$ cat config.mk
export PLATFORM = ihp-sg13g2
export DESIGN_NAME = booth_seq_ctrl
export DESIGN_NICKNAME = d
export VERILOG_FILES = /design/src/rtl/booth_pkg.sv /design/src/rtl/booth_iter_cnt.sv /design/src/rtl/booth_seq_ctrl.sv
export SDC_FILE = /design/constraint.sdc
export NUM_CORES = 1
export LEC_CHECK = 0
export ABC_AREA = 1
export ABC_CLOCK_PERIOD_IN_PS = 2250
export BUFFER_PORTS_ARGS = -buffer_cell sg13g2_buf_4
export CORE_AREA = 17 17 80 83
export CTS_BUF_LIST = sg13g2_buf_2
export DETAILED_ROUTE_END_ITERATION = 10
export DIE_AREA = 0 0 97 100
export PLACE_DENSITY_LB_ADDON = 0.08
export SLEW_MARGIN = 20
export SYNTH_ARGS = -nofsm -noshare
export SYNTH_HDL_FRONTEND = slang
export SYNTH_SLANG_ARGS = --single-unit
$ cat constraint.sdc
create_clock -name clk -period 2.25 [get_ports clk]
set_clock_uncertainty 0.05 [all_clocks]
set_input_delay 0.5625 -clock clk [delete_from_list [all_inputs] [get_ports clk]]
set_output_delay 0.5625 -clock clk [all_outputs]
set_load 0.02 [all_outputs]
$ cat src/rtl/booth_pkg.sv
// Shared types and helpers for the radix-2 Booth sequencing controller.
// Optional feature macro: BOOTH_ZERO_SKIP_EN (see booth_seq_ctrl.sv).
package booth_pkg;

    typedef enum logic [2:0] {
        IDLE  = 3'd0,
        LOAD  = 3'd1,
        ARITH = 3'd2,
        SHIFT = 3'd3,
        DONE  = 3'd4
    } state_e;

    typedef enum logic [1:0] {
        NOP = 2'd0,
        ADD = 2'd1,
        SUB = 2'd2
    } op_e;

    // Width needed to hold the values 0..n inclusive.
    function automatic int cnt_width(input int n);
        return $clog2(n + 1);
    endfunction

    // Radix-2 Booth recoding of the {Q[0], Q-1} pair.
    function automatic op_e decode_op(input logic q0, input logic qm1);
        op_e op;
        case ({q0, qm1})
            2'b10:   op = SUB;
            2'b01:   op = ADD;
            default: op = NOP;
        endcase
        return op;
    endfunction

endpackage

$ cat src/rtl/booth_iter_cnt.sv
// Loadable down-counter holding the remaining Booth iterations.
// Clear and load have priority over decrement; reset is asynchronous active-low.
module booth_iter_cnt #(
    parameter int W = 4
) (
    input  logic         clk,
    input  logic         rst_n,
    input  logic         clr,
    input  logic         load,
    input  logic         dec,
    input  logic [W-1:0] load_val,
    output logic [W-1:0] cnt,
    output logic         is_one
);

    logic [W-1:0] cnt_r;

    // Iteration count register: clear, reload, or step down by one.
    always_ff @(posedge clk or negedge rst_n) begin
        if (!rst_n) begin
            cnt_r <= {W{1'b0}};
        end else if (clr) begin
            cnt_r <= {W{1'b0}};
        end else if (load) begin
            cnt_r <= load_val;
        end else if (dec) begin
            cnt_r <= cnt_r - W'(1);
        end else begin
            cnt_r <= cnt_r;
        end
    end

    assign cnt    = cnt_r;
    assign is_one = (cnt_r == W'(1));

endmodule

$ cat src/rtl/booth_seq_ctrl.sv
// Sequencing controller for a radix-2 Booth multiplier datapath.
// Issues load / add / sub / shift strobes for N iterations and holds done_o
// until res_ack_i. Define BOOTH_ZERO_SKIP_EN to fold the shift into the
// ARITH cycle whenever the Booth pair calls for no add/sub.
module booth_seq_ctrl
    import booth_pkg::*;
#(
    parameter  int N     = 8,
    localparam int CNT_W = cnt_width(N)
) (
    input  logic             clk,
    input  logic             rst_n,
    input  logic             start_i,
    output logic             ready_o,
    input  logic             abort_i,
    input  logic             q0_i,
    input  logic             qm1_i,
    output logic             load_o,
    output logic             add_o,
    output logic             sub_o,
    output logic             shift_o,
    output logic             busy_o,
    output logic             done_o,
    input  logic             res_ack_i,
    output logic [CNT_W-1:0] iter_o
);

    state_e           state_r;
    logic             ready_r;
    logic             busy_r;
    logic             done_r;
    logic             load_r;
    logic             shift_r;

    op_e              op_s;
    logic             add_s;
    logic             sub_s;
    logic             skip_s;
    logic             is_one_s;
    logic [CNT_W-1:0] iter_s;

    // Booth decode in ARITH; abort suppresses every strobe in its cycle.
    always_comb begin
        op_s   = decode_op(q0_i, qm1_i);
        add_s  = 1'b0;
        sub_s  = 1'b0;
        skip_s = 1'b0;
        if ((state_r == ARITH) && !abort_i) begin
            add_s  = (op_s == ADD);
            sub_s  = (op_s == SUB);
`ifdef BOOTH_ZERO_SKIP_EN
            skip_s = (op_s == NOP);
`else
            skip_s = 1'b0;
`endif
        end else begin
            add_s  = 1'b0;
            sub_s  = 1'b0;
            skip_s = 1'b0;
        end
    end

    // Main FSM; status flags and load/shift strobes are registered with the state.
    always_ff @(posedge clk or negedge rst_n) begin
        if (!rst_n) begin
            state_r <= IDLE;
            ready_r <= 1'b1;
            busy_r  <= 1'b0;
            done_r  <= 1'b0;
            load_r  <= 1'b0;
            shift_r <= 1'b0;
        end else if (abort_i) begin
            // Abort also blocks acceptance when already idle.
            state_r <= IDLE;
            ready_r <= 1'b1;
            busy_r  <= 1'b0;
            done_r  <= 1'b0;
            load_r  <= 1'b0;
            shift_r <= 1'b0;
        end else begin
            case (state_r)
                IDLE: begin
                    if (start_i) begin
                        state_r <= LOAD;
                        ready_r <= 1'b0;
                        busy_r  <= 1'b1;
                        load_r  <= 1'b1;
                    end else begin
                        state_r <= IDLE;
                    end
                end
                LOAD: begin
                    state_r <= ARITH;
                    load_r  <= 1'b0;
                end
                ARITH: begin
`ifdef BOOTH_ZERO_SKIP_EN
                    if (op_s == NOP) begin
                        if (is_one_s) begin
                            state_r <= DONE;
                            busy_r  <= 1'b0;
                            done_r  <= 1'b1;
                        end else begin
                            state_r <= ARITH;
                        end
                    end else begin
                        state_r <= SHIFT;
                        shift_r <= 1'b1;
                    end
`else
                    state_r <= SHIFT;
                    shift_r <= 1'b1;
`endif
                end
                SHIFT: begin
                    shift_r <= 1'b0;
                    if (is_one_s) begin
                        state_r <= DONE;
                        busy_r  <= 1'b0;
                        done_r  <= 1'b1;
                    end else begin
                        state_r <= ARITH;
                    end
                end
                DONE: begin
                    if (res_ack_i) begin
                        state_r <= IDLE;
                        ready_r <= 1'b1;
                        done_r  <= 1'b0;
                    end else begin
                        state_r <= DONE;
                    end
                end
                default: begin
                    state_r <= IDLE;
                    ready_r <= 1'b1;
                    busy_r  <= 1'b0;
                    done_r  <= 1'b0;
                    load_r  <= 1'b0;
                    shift_r <= 1'b0;
                end
            endcase
        end
    end

    assign load_o  = load_r & ~abort_i;
    assign shift_o = (shift_r | skip_s) & ~abort_i;
    assign add_o   = add_s;
    assign sub_o   = sub_s;
    assign ready_o = ready_r;
    assign busy_o  = busy_r;
    assign done_o  = done_r;
    assign iter_o  = iter_s;

    booth_iter_cnt #(
        .W(CNT_W)
    ) u_iter_cnt (
        .clk      (clk),
        .rst_n    (rst_n),
        .clr      (abort_i),
        .load     (load_o),
        .dec      (shift_o),
        .load_val (CNT_W'(N)),
        .cnt      (iter_s),
        .is_one   (is_one_s)
    );

endmodule

---- Word level (Yosys, flattened, before mapping) ----
Cells that the tools add are included.
cells by class
  add/subtract/negate cells ............... 1
  equal/unequal tests ..................... 17
  multiplexer cells ....................... 27
  bitwise logic cells ..................... 3
  reductions and logical operators ........ 13
operator list
  operator                                                                 count
  3-bit case mux with 5 select lines                                       1
  3-bit OR reduction                                                       5
  1-bit two-way mux                                                        14
  4-bit two-way mux                                                        3
  2-bit by 1-bit inequality test with 1-bit output, second input constant  5
  3-bit two-way mux                                                        3
  3-bit inequality test, second input constant                             3
  1-bit case mux with 3 select lines                                       3
  3-bit AND reduction                                                      3
  3-bit by 2-bit equality test with 1-bit output, second input constant    2
  2-bit by 1-bit equality test with 1-bit output, second input constant    2
  2-bit equality test, second input constant                               2
  4-bit by 1-bit equality test with 1-bit output, second input constant    1
  1-bit case mux with 2 select lines                                       2
  2-bit case mux with 2 select lines                                       1
  4-bit by 1-bit subtractor with 4-bit output, second input constant       1
  3-bit by 1-bit equality test with 1-bit output, second input constant    1
  3-bit equality test, second input constant                               1
  3-bit zero test                                                          1
  3-bit nonzero test                                                       1
  1-bit bitwise AND                                                        2
  2-bit AND reduction                                                      1
  1-bit logical AND                                                        1
  1-bit zero test                                                          1
  1-bit inverter                                                           1
word-level totals
  register bits ........................... 12
  output and inout port bits .............. 11
  word-level logic and storage cells ...... 68

---- Longest topological paths before layout ----
Gate-level depths: netlist of the first run.
  word-level depth ........................ 5
  mapped depth ............................ 8

---- Hierarchy ----
A second synthesis of the first run with hierarchy kept.
unflattened totals
  cells, all modules ...................... 93
  area, all modules ....................... 1228.3 sq um
modules (own cells, without submodules)
  module          times used  cells an instance  area an instance (sq um)  seq. area each (sq um)
  booth_seq_ctrl  1           52                 731.2                     391.9
  booth_iter_cnt  1           41                 497.1                     196.0

---- Least setup slack after synthesis of the first run ----
No wires, ideal clock.
  kind .................................... input port to output port
  from .................................... in abort_i
  to ...................................... out add_o
  arrival time ............................ 1.037 ns
  path slack .............................. 0.600 ns
  stages on the path ...................... 3
  path through ............................ nor2_2 nand3_1 nor3_1
on the way
  cells in the longest elaborated chain, start to end .. 3
ends and longest elaborated chain
  item               RTL line              text
  from (decl)        booth_seq_ctrl.sv:15  input logic abort_i,
  1-bit zero test    booth_seq_ctrl.sv:48  if ((state_r == ARITH) && !abort_i) begin
  1-bit logical AND  booth_seq_ctrl.sv:48
  1-bit two-way mux  booth_seq_ctrl.sv:48
  to (decl)          booth_seq_ctrl.sv:19  output logic add_o,
No other way between the ends.

---- Worst setup path in the final report of the first run ----
  from .................................... in abort_i
  to ...................................... out sub_o
on the way
  cells in the longest elaborated chain, start to end .. 3
ends and longest elaborated chain
  item               RTL line              text
  1-bit zero test    booth_seq_ctrl.sv:48
  1-bit logical AND  booth_seq_ctrl.sv:48
  1-bit two-way mux  booth_seq_ctrl.sv:48
  to (decl)          booth_seq_ctrl.sv:20  output logic sub_o,
No other way between the ends.

==> results of run 1 <==
==> logic make-up (layout without fill, tap and decap cells) <==
kind of cell    after synthesis  in the layout  share of synthesized area (%)
simple gates                 40             40                           29.9
xor+xnor                      1              1                           1.30
buf+inv                      15             36                           7.95
flops                        12             12                           52.6
compound gates               10             10                           8.28
==> tightest hold or removal path: stages, from the launching register on <==
cell	delay (ps)
dfrbpq_1	200
nand2_1	40
nand2_1	40
==> registers in the layout, indices dropped and copies added (netlist names) <==
| signal | cells |
|---|---|
| u_iter_cnt.cnt | 4 |
| state_r | 3 |
| busy_o | 1 |
| done_o | 1 |
| load_r | 1 |
| ready_o | 1 |
| shift_r | 1 |
==> worst max path at each step <==
stage,from,endpoint,slack (ps),cells after the start
2_1_floorplan,abort_i,add_o,600,3
3_3_place_gp,abort_i,sub_o,490,5
3_5_place_dp,abort_i,sub_o,460,5
4_1_cts,abort_i,sub_o,450,5
5_1_grt,abort_i,sub_o,350,5
6_report,abort_i,sub_o,460,5
==> routing by layer <==
layer   global-route usage [%]  vias to the layer above
Metal5                       0                        -
Metal4                       0                        0
Metal3                    5.39                        3
Metal2                    8.74                      226
Metal1                       -                      292
==> where the power goes <==
| part | switching (mW) | internal, mW |
|---|---|---|
| logic | 0.0452 | 0.0381 |
| registers | 0.0119 | 0.315 |
| clock network | 0.0441 | 0.0268 |
| total | 0.101 | 0.380 |
==> placed cells by master, fill, tap and decap left out <==
cell type,synthesis,layout
nor2_2,4,4
nor2b_1,2,2
inv_2,1,1
buf_4,0,17
nor2_1,8,8
o21ai_1,5,5
buf_2,0,3
nand2_2,3,3
a22oi_1,1,1
nand2_1,17,17
dfrbpq_1,12,12
inv_4,1,1
a21oi_1,4,4
nor3_1,3,3
nand3_1,2,2
nand3b_1,1,1
inv_1,13,13
buf_1,0,1
xnor2_1,1,1
==> cell type report <==
| class | instances | area [µm²] | share of cell area [%] |
|---|---|---|---|
| flip-flops and latches | 12 | 588 | 42.0 |
| clock buffers | 3 | 27.2 | 1.95 |
| repair buffers | 18 | 254 | 18.2 |
| inverters | 15 | 88.9 | 6.36 |
| multi-input cells | 51 | 441 | 31.5 |
==> per-stage QoR <==
stage / util [%] / hold WS (ps) / instances
floorplan: - / 218 / 78
global placement: 36.3 / 229 / 96
detailed placement: 36.3 / 232 / 96
CTS: 37.1 / 255 / 99
global route: 37.1 / 277 / 99
finish: 37.1 / 249 / 99
==> summary.txt, run 1 <==
Outcome
  – Status: complete, no violations

Clocking
  – Hold_buf cts: 0
  – Clock sink count: 12
  – CTS H-Tree Depth: 1
  – Bufs on Longest Clock Path: 2
  – Clock Tree Root: buf_2
  – Later-pin clock latency in the skew report: 170 ps
  – CTS tree: done
  – Resize count post-CTS: 0
  – Postcts setup bufs: 0
  – CTS Buf Count: 3
  – Reg clk slew, reported paths: around 70 ps

STA
  – Final Setup Violations: 0
  – Final WS setup: 463 ps
  – Max-slew violation count: 0
  – RSZ-0062 raised after global routing: no
  – Slew @ Worst Pin: 211 ps
  – Final period util: 79.4%
  – Worst slew margin: 91.6%
  – Final TNS setup: 0 ps
  – Fmax: 0.560 GHz
  – Hold Fails Final Rpt: 0
  – Min Tclk post-route: 1790 ps
  – Max-fanout violation count: 0

Critical path
  – R2R cell count: 7
  – Slowest stage cell on the critical path: nand3_1
  – Crit path launch type: input pin
  – Most frequent cell on the critical path: buf_4
  – Worst EP arrival: approximately 1200 ps
  – RR Startpoint: state_r[1]
  – CP cell instances: buf_4, nor2_2, nand3_1, nor3_1, buf_4
  – R2r endpoint: load_r
  – CP endpoint kind: output pin
  – R2R setup slack: 1410 ps
  – Crit path kind: input pin to output pin
  – Critical path's largest stage delay: 160 ps
  – Top Family by Delay on Critical Path: simple AND/OR/NAND/NOR gates
  – CP Data Required Time: 1640 ps
  – Crit path buf inv count: 2
  – Worst Path Max Fanout: 6

Drt
  – DRT antenna net count: 0
  – WL/cell: between 20 and 25 µm
  – Metal4 WL: 34 µm
  – DR WL Metal3: 952 µm
  – DRT iter0 DRCs: 53
  – WL Metal2: about 1.0 mm
  – DR vias: ~520
  – Drt pass-1 iters: 4
  – Routed WL: 2.00 mm
  – Vias/cell: around 5.3
  – Uppermost layer routed: Metal4
  – DRC Markers: 0

Floorplanning
  – I/O Pins: 18
  – FP Rows: 16
  – Die height: around 100 µm
  – Total Die Area: 0.00970 mm²
  – Die width: 97 µm
  – Starting Density: 29.6%
  – Well Taps: 0
  – Core area: ~0.0038 mm²

Logic synthesis
  – Dominant cell type by area after synthesis: dfrbpq_1
  – Count of different cell masters after synthesis: 16
  – Syn Area/Cell: between 10 and 15 µm²
  – Number of synthesized register bits: 12
  – Main synth FF type: dfrbpq_1
  – Most area-consuming cells after synthesis: dfrbpq_1, nand2_1, inv_1
  – Synth cell count leaders: nand2_1, inv_1, dfrbpq_1
  – Post-synthesis sequential area ratio: 52.6%
  – Synth Warn #: 1
  – Syn Nets: 85
  – Synth Cell Area: 0.00112 mm²
  – Most frequent cell after synthesis: nand2_1
  – Yosys top cell area share: 52.6%
  – Post-Syn Instances: 78

Placed design
  – Dpl ws: ~460 ps
  – Dpl hpwl: 1.64 mm
  – Post-DP Area: 0.00137 mm²
  – Count of input and output buffers: 17
  – RePlAce Congestion: between 0.4 and 0.5

Global routing
  – Initial antenna violation count: 0
  – GRT Total Usage: 3.41%
  – Gr ovfl total: 0
  – Largest net degree at the start of global routing: 8
  – Vias in the first global route: 597
  – First-pass GRT wire length: about 3.5 mm

Cells and area
  – Nets: 108
  – Area grow syn2layout: 25.2%
  – Fillcell total: between 200 and 300
  – Share of cells above drive strength 1: about 29%
  – Final Cell Area: between 0.001 and 0.0015 mm²
  – Antenna cells: 0

Pwr
  – Pleak: ~150 nW
  – Peak supply drop: 3050 µV
  – Power density cells: 344 mW/mm²
  – Total power: 481 µW

Worst hold path
  – Hold Path Origin: busy_o
  – HP Class: register to register
  – Hold Crit Endpoint: busy_o
  – Hold Crit Depth: 2

Flow run
  – Max Cap Viol: 0
No activity file was read; power rests on OpenSTA's default activity.
==> run 2, diff against run 1 <==
ABC_CLOCK_PERIOD_IN_PS = 1400   (was 2250)
clock period = 1.4 ns   (was 2.25 ns; I/O delays follow)
==> run 2 against run 1 <==
Effect of this change: critical path depth unchanged; cell count increased by 2.0%; clock power is 54% higher; critical path type unchanged; non-clock buffer count up 2; highest routed layer unchanged; first-iteration DRC count down 49%; largest power group unchanged; largest cell class unchanged.
==> summary.txt, run 2 (synthesis gave the netlist of run 1 again) <==
Global routing
  – Gr ovfl total: 0
  – Initial antenna violation count: 0
  – First-pass GRT wire length: around 3.4 mm
  – GRT Total Usage: 3.41%
  – Vias in the first global route: 585
  – Largest net degree at the start of global routing: 8

STA
  – Worst slew margin: 92.0%
  – Final TNS setup: 0 ps
  – Hold Fails Final Rpt: 0
  – Final Setup Violations: 0
  – Final period util: 90.1%
  – Max-fanout violation count: 0
  – Max-slew violation count: 0
  – Fmax: 0.793 GHz
  – Slew @ Worst Pin: around 200 ps
  – Hold WS: 246 ps
  – Min Tclk post-route: around 1300 ps
  – RSZ-0062 raised after global routing: no

Critical path
  – Crit path buf inv count: 2
  – Slowest stage cell on the critical path: buf_4
  – CP endpoint kind: output pin
  – Worst EP arrival: 860 ps
  – Crit path launch type: input pin
  – Crit path kind: input pin to output pin
  – CP Data Required Time: 1000 ps
  – Worst Path Max Fanout: 6
  – RR Startpoint: state_r[2]
  – Crit path launch: abort_i
  – CP cell instances: buf_4, nor2_2, nand3_1, nor3_1, buf_4
  – Most frequent cell on the critical path: buf_4
  – Critical path's largest stage delay: 140 ps
  – Top Family by Delay on Critical Path: simple AND/OR/NAND/NOR gates

Clocking
  – Later-pin clock latency in the skew report: approximately 160 ps
  – Postcts setup bufs: 0
  – Clock sink count: 12
  – Clock Tree Root: buf_2
  – Reg clk slew, reported paths: 70 ps
  – Resize count post-CTS: 0
  – CTS Buf Count: 3
  – Hold_buf cts: 0
  – Bufs on Longest Clock Path: 2
  – CTS H-Tree Depth: 1
  – CTS tree: done

Pwr
  – Peak supply drop: 5280 µV
  – Power density cells: about 540 mW/mm²
  – Internal: 612 µW
  – Sw Share: 20.6%
  – Sw Pwr: 158 µW
  – Sequential Power Share: 68.3%
  – Combinational Power Share: 17.5%
  – Pleak: 150 nW
  – Clock network power share: between 10 and 15%

Floorplanning
  – Well Taps: 0
  – Die width: 97 µm
  – Total Die Area: 0.00970 mm²
  – Starting Density: 29.6%
  – FP Rows: 16
  – Core area: 0.00377 mm²
  – I/O Pins: 18
  – Die height: 100 µm

Outcome
  – Status: complete, no violations

Cells and area
  – Most frequent cells in the layout: nand2_1, buf_4, inv_1, dfrbpq_1, nor2_1
  – Number of flip-flops under the largest register name: 4
  – Nets: 110
  – Area grow syn2layout: 26.5%
  – Share of cells above drive strength 1: 28.7%
  – Fillcell total: 269
  – Antenna cells: 0

Drt
  – Uppermost layer routed: Metal4
  – DR vias: a little over 500
  – Metal4 WL: 1 µm
  – Vias/cell: 5.11
  – DRC Markers: 0
  – DRT iter0 DRCs: 27
  – WL Metal2: ~1 mm
  – DRT antenna net count: 0
  – WL/cell: 19.7 µm
  – DR WL Metal3: 982 µm
  – Drt pass-1 iters: 4
  – Routed WL: 1.99 mm

Worst hold path
  – Hold Path Origin: busy_o
  – HP Class: register to register

Placed design
  – RePlAce Congestion: between 0.4 and 0.5
  – Count of input and output buffers: 17
  – Dpl hpwl: between 1.5 and 2 mm

Flow run
  – Max Cap Viol: 0
[run 2: power groups by stage]
stage          registers (mW)  logic (mW)  clock network [mW]
6_report                0.526       0.135               0.109
5_1_grt                 0.528       0.152               0.131
4_1_cts                 0.526       0.137               0.117
3_5_place_dp            0.536       0.136                   0
3_3_place_gp            0.536       0.137                   0
2_1_floorplan           0.541      0.0659                   0
[run 2: area by class of cell]
class / instances / area, µm² / share of cell area (%)
clock buffer: 3 / 27.2 / 1.93
inverter: 15 / 88.9 / 6.29
multi-input combinational: 51 / 441 / 31.2
sequential: 12 / 588 / 41.6
timing repair buffer: 20 / 269 / 19.0
[run 2: per-layer routing]
layer / vias up / GRT usage [%]
Metal1: 295 / -
Metal2: 219 / 7.83
Metal4: 0 / 0
Metal3: 2 / 6.04
Metal5: - / 0
[run 2: final timing paths]
| kind | slack [ps] | to | cells after the start |
|---|---|---|---|
| max in group asynchronous | 700 | u_iter_cnt.cnt[2] | 2 |
| min in group asynchronous | 340 | state_r[1] | 1 |
| hold / removal | 250 | busy_o | 2 |
| hold reg to reg | 250 | busy_o | 2 |
| setup / recovery | 140 | add_o | 5 |
| setup reg to reg | 560 | load_r | 8 |
[run 2: through the flow]
stage                     power [mW]  utilization (%)  area (µm²)  std cells  setup slack (ps)
after floorplan                0.607                -        1120         78               175
after global routing           0.811             37.5        1410        101              18.7
after detailed placement       0.672             36.7        1390         98               131
after global placement         0.673             36.7        1390         98               162
final                          0.770             37.5        1410        101               139
after CTS                      0.780             37.5        1410        101               131
[run 2: worst register-to-register path, stage delays in order (launching register included)]
cell and delay [ps]:
dfrbpq_1 200, nor2_2 60, buf_1 120, nand2_1 70, nor2_1 60, nor2b_1 50
nand2_1 40, nand2_1 50, nand2_1 30
==> run 3, diff against run 2 <==
ABC_AREA = not set   (was 1)
BUFFER_PORTS_ARGS = -buffer_cell sg13g2_buf_2   (was -buffer_cell sg13g2_buf_4)
CORE_AREA = 20 20 83 86   (was 17 17 80 83)
DIE_AREA = 0 0 103 106   (was 0 0 97 100)
==> run 3 against run 2 <==
Effect of this change: total power fell by 1.6%; register-to-register slack got worse by 100 ps; die area rose by 13%; first-iteration DRC count fell by 26%; sequential share of layout area rose by 2.4 points; critical path depth fell by 1; maximum frequency fell by 2.0%; sequential power barely moved.
==> summary.txt, run 3 <==
Floorplanning
  – Core area: 0.00377 mm²
  – Total Die Area: 0.0109 mm²
  – Starting Density: between 20 and 30%
  – FP Rows: 16
  – Die width: 103 µm
  – I/O Pins: 18
  – Well Taps: 0
  – Die height: 106 µm

Critical path
  – Top Family by Delay on Critical Path: simple AND/OR/NAND/NOR gates
  – CP endpoint kind: output pin
  – R2R cell count: 3
  – Critical path depth: 4
  – Critical path's largest stage delay: 270 ps
  – Worst Path Max Fanout: 8
  – R2r endpoint: done_o
  – Worst EP arrival: 890 ps
  – CP Data Required Time: 1000 ps
  – RR Startpoint: state_r[1]
  – Crit path launch type: register
  – Crit path launch: state_r[2]
  – Crit path to: add_o
  – Crit path kind: register to output pin
  – Crit path buf inv count: 1
  – R2R setup slack: 460 ps
  – CP cell instances: nor3_2, nand2_1, nor3_1, buf_2
  – Slowest stage cell on the critical path: dfrbpq_1

Logic synthesis
  – Syn Area/Cell: 15.8 µm²
  – Number of synthesized register bits: 12
  – Syn Nets: 78
  – Dominant cell type by area after synthesis: dfrbpq_1
  – Post-Syn Instances: 71
  – Most frequent cell after synthesis: dfrbpq_1
  – Main synth FF type: dfrbpq_1
  – Yosys top cell area share: 52.3%
  – Count of different cell masters after synthesis: 21
  – Synth cell count leaders: dfrbpq_1, inv_1, a21oi_1, nor3_1
  – Synth Cell Area: 0.00112 mm²
  – Synth Warn #: 1
  – Most area-consuming cells after synthesis: dfrbpq_1, a21oi_1, nor3_1
  – Post-synthesis sequential area ratio: 52.3%

Clocking
  – Clock Tree Root: buf_2
  – Bufs on Longest Clock Path: 2
  – Later-pin clock latency in the skew report: 170 ps
  – CTS H-Tree Depth: 1
  – CTS Buf Count: 3
  – Reg clk slew, reported paths: 70 ps
  – Clock sink count: 12
  – CTS tree: done
  – Postcts setup bufs: 0

Drt
  – Drt pass-1 iters: 4
  – DRT iter0 DRCs: 20
  – WL/cell: 23.7 µm
  – WL Metal2: 1.11 mm
  – Vias/cell: 5.86
  – DRT antenna net count: 0
  – DR WL Metal3: between 1 and 1.5 mm
  – Metal4 WL: 17 µm
  – Routed WL: 2.23 mm
  – DRC Markers: 0
  – DR vias: approximately 550

STA
  – Max-fanout violation count: 0
  – Slew @ Worst Pin: 185 ps
  – Final TNS setup: 0 ps
  – RSZ-0062 raised after global routing: no
  – Worst slew margin: between 90% and 100%
  – Min Tclk post-route: 1290 ps
  – Fmax: between 0.7 and 0.8 GHz
  – Final period util: 91.9%
  – Max-slew violation count: 0
  – Hold Fails Final Rpt: 0
  – Final Setup Violations: 0

Pwr
  – Pleak: 154 nW
  – Clock network power share: 14.9%
  – Sw Pwr: 157 µW
  – Sw Share: just over 20%
  – Combinational Power Share: 16.1%
  – Peak supply drop: between 1000 and 1500 µV
  – Power density cells: 568 mW/mm²
  – Internal: 601 µW
  – Sequential Power Share: 69.0%

Global routing
  – Largest net degree at the start of global routing: 9
  – Gr ovfl total: 0
  – Vias in the first global route: approximately 620
  – GRT Total Usage: 3.03%
  – First-pass GRT wire length: 3.54 mm
  – Initial antenna violation count: 0

Cells and area
  – Nets: 103
  – Core Util, Final: 35.4%
  – Fillcell total: 264
  – Share of cells above drive strength 1: 25.5%
  – Number of flip-flops under the largest register name: 4
  – Area grow syn2layout: 18.9%
  – Antenna cells: 0
  – Most common cell after layout, fill and taps aside: buf_2
  – Most frequent cells in the layout: buf_2, dfrbpq_1, inv_1, a21oi_1

Outcome
  – Status: complete, no violations

Placed design
  – Dpl hpwl: 1.77 mm
  – Count of input and output buffers: 17
  – RePlAce Congestion: around 0.51

Flow run
  – Max Cap Viol: 0

Worst hold path
  – HP Class: register to register
[run 3: worst register-to-register path: cells and delay by family (launching register included)]
kind               cells  stage delay (ps)
AOI/OAI and AO/OA      1              170
and+or+nand+nor        2              320
DFF                    1              260
[run 3: routing by layer]
metal | up-vias | track usage, % | part of all wire (%)
Metal2 | 247 | 6.85 | 50
Metal4 | 0 | 0 | 0.76
Metal3 | 6 | 5.46 | 49
Metal1 | 298 | - | -
Metal5 | - | 0 | 0
[run 3: cell type report]
type / count / area, µm² / area share [%]
Multi-Input combinational cell: 50 / 492 / 36.8
Timing Repair Buffer: 21 / 185 / 13.9
Clock buffer: 3 / 27.2 / 2.04
Inverter: 8 / 43.5 / 3.26
Sequential cell: 12 / 588 / 44.0
[run 3: worst min-delay path by stage]
stage / start / endpoint / slack, ps / cells after the start
after detailed placement: done_o / done_o / 250 / 2
final: done_o / done_o / 260 / 2
after global placement: done_o / done_o / 250 / 2
after CTS: done_o / done_o / 270 / 2
after global routing: done_o / done_o / 290 / 2
after floorplan: ready_o / ready_o / 240 / 2
[run 3: cells by family (layout without fill, tap and decap cells)]
group                  count (synthesis)  after routing  share of synthesized area (%)
AO/OA/AOI/OAI                         14             14                           12.3
XOR/XNOR                               1              1                           1.29
AND/OR/NAND/NOR                       35             35                           29.6
flip-flops                            12             12                           52.3
buffers and inverters                  9             32                           4.52
[run 3: power by group through the flow]
stage / Sequential [mW] / Clock, mW / Combinational (mW)
3_5_place_dp: 0.532 / 0 / 0.124
6_report: 0.523 / 0.113 / 0.122
4_1_cts: 0.523 / 0.116 / 0.124
3_3_place_gp: 0.532 / 0 / 0.125
5_1_grt: 0.526 / 0.129 / 0.135
2_1_floorplan: 0.539 / 0 / 0.0665
[run 3: repair_timing]
item / in CTS / in global routing
resized for setup: 0 / 1
hold buffers: 0 / 0
endpoints found under the setup margin: 0 / 1
[run 3: through the flow]
| stage | power, mW | cell area, µm² | setup slack (ps) | std cells | hold WS, ps |
|---|---|---|---|---|---|
| 3_3_place_gp | 0.657 | 1300 | 179 | 91 | 247 |
| 4_1_cts | 0.763 | 1330 | 72.8 | 94 | 268 |
| 5_1_grt | 0.790 | 1340 | 24.4 | 94 | 286 |
| 6_report | 0.758 | 1340 | 113 | 94 | 264 |
| 3_5_place_dp | 0.656 | 1300 | 129 | 91 | 248 |
| 2_1_floorplan | 0.606 | 1120 | 236 | 71 | 235 |
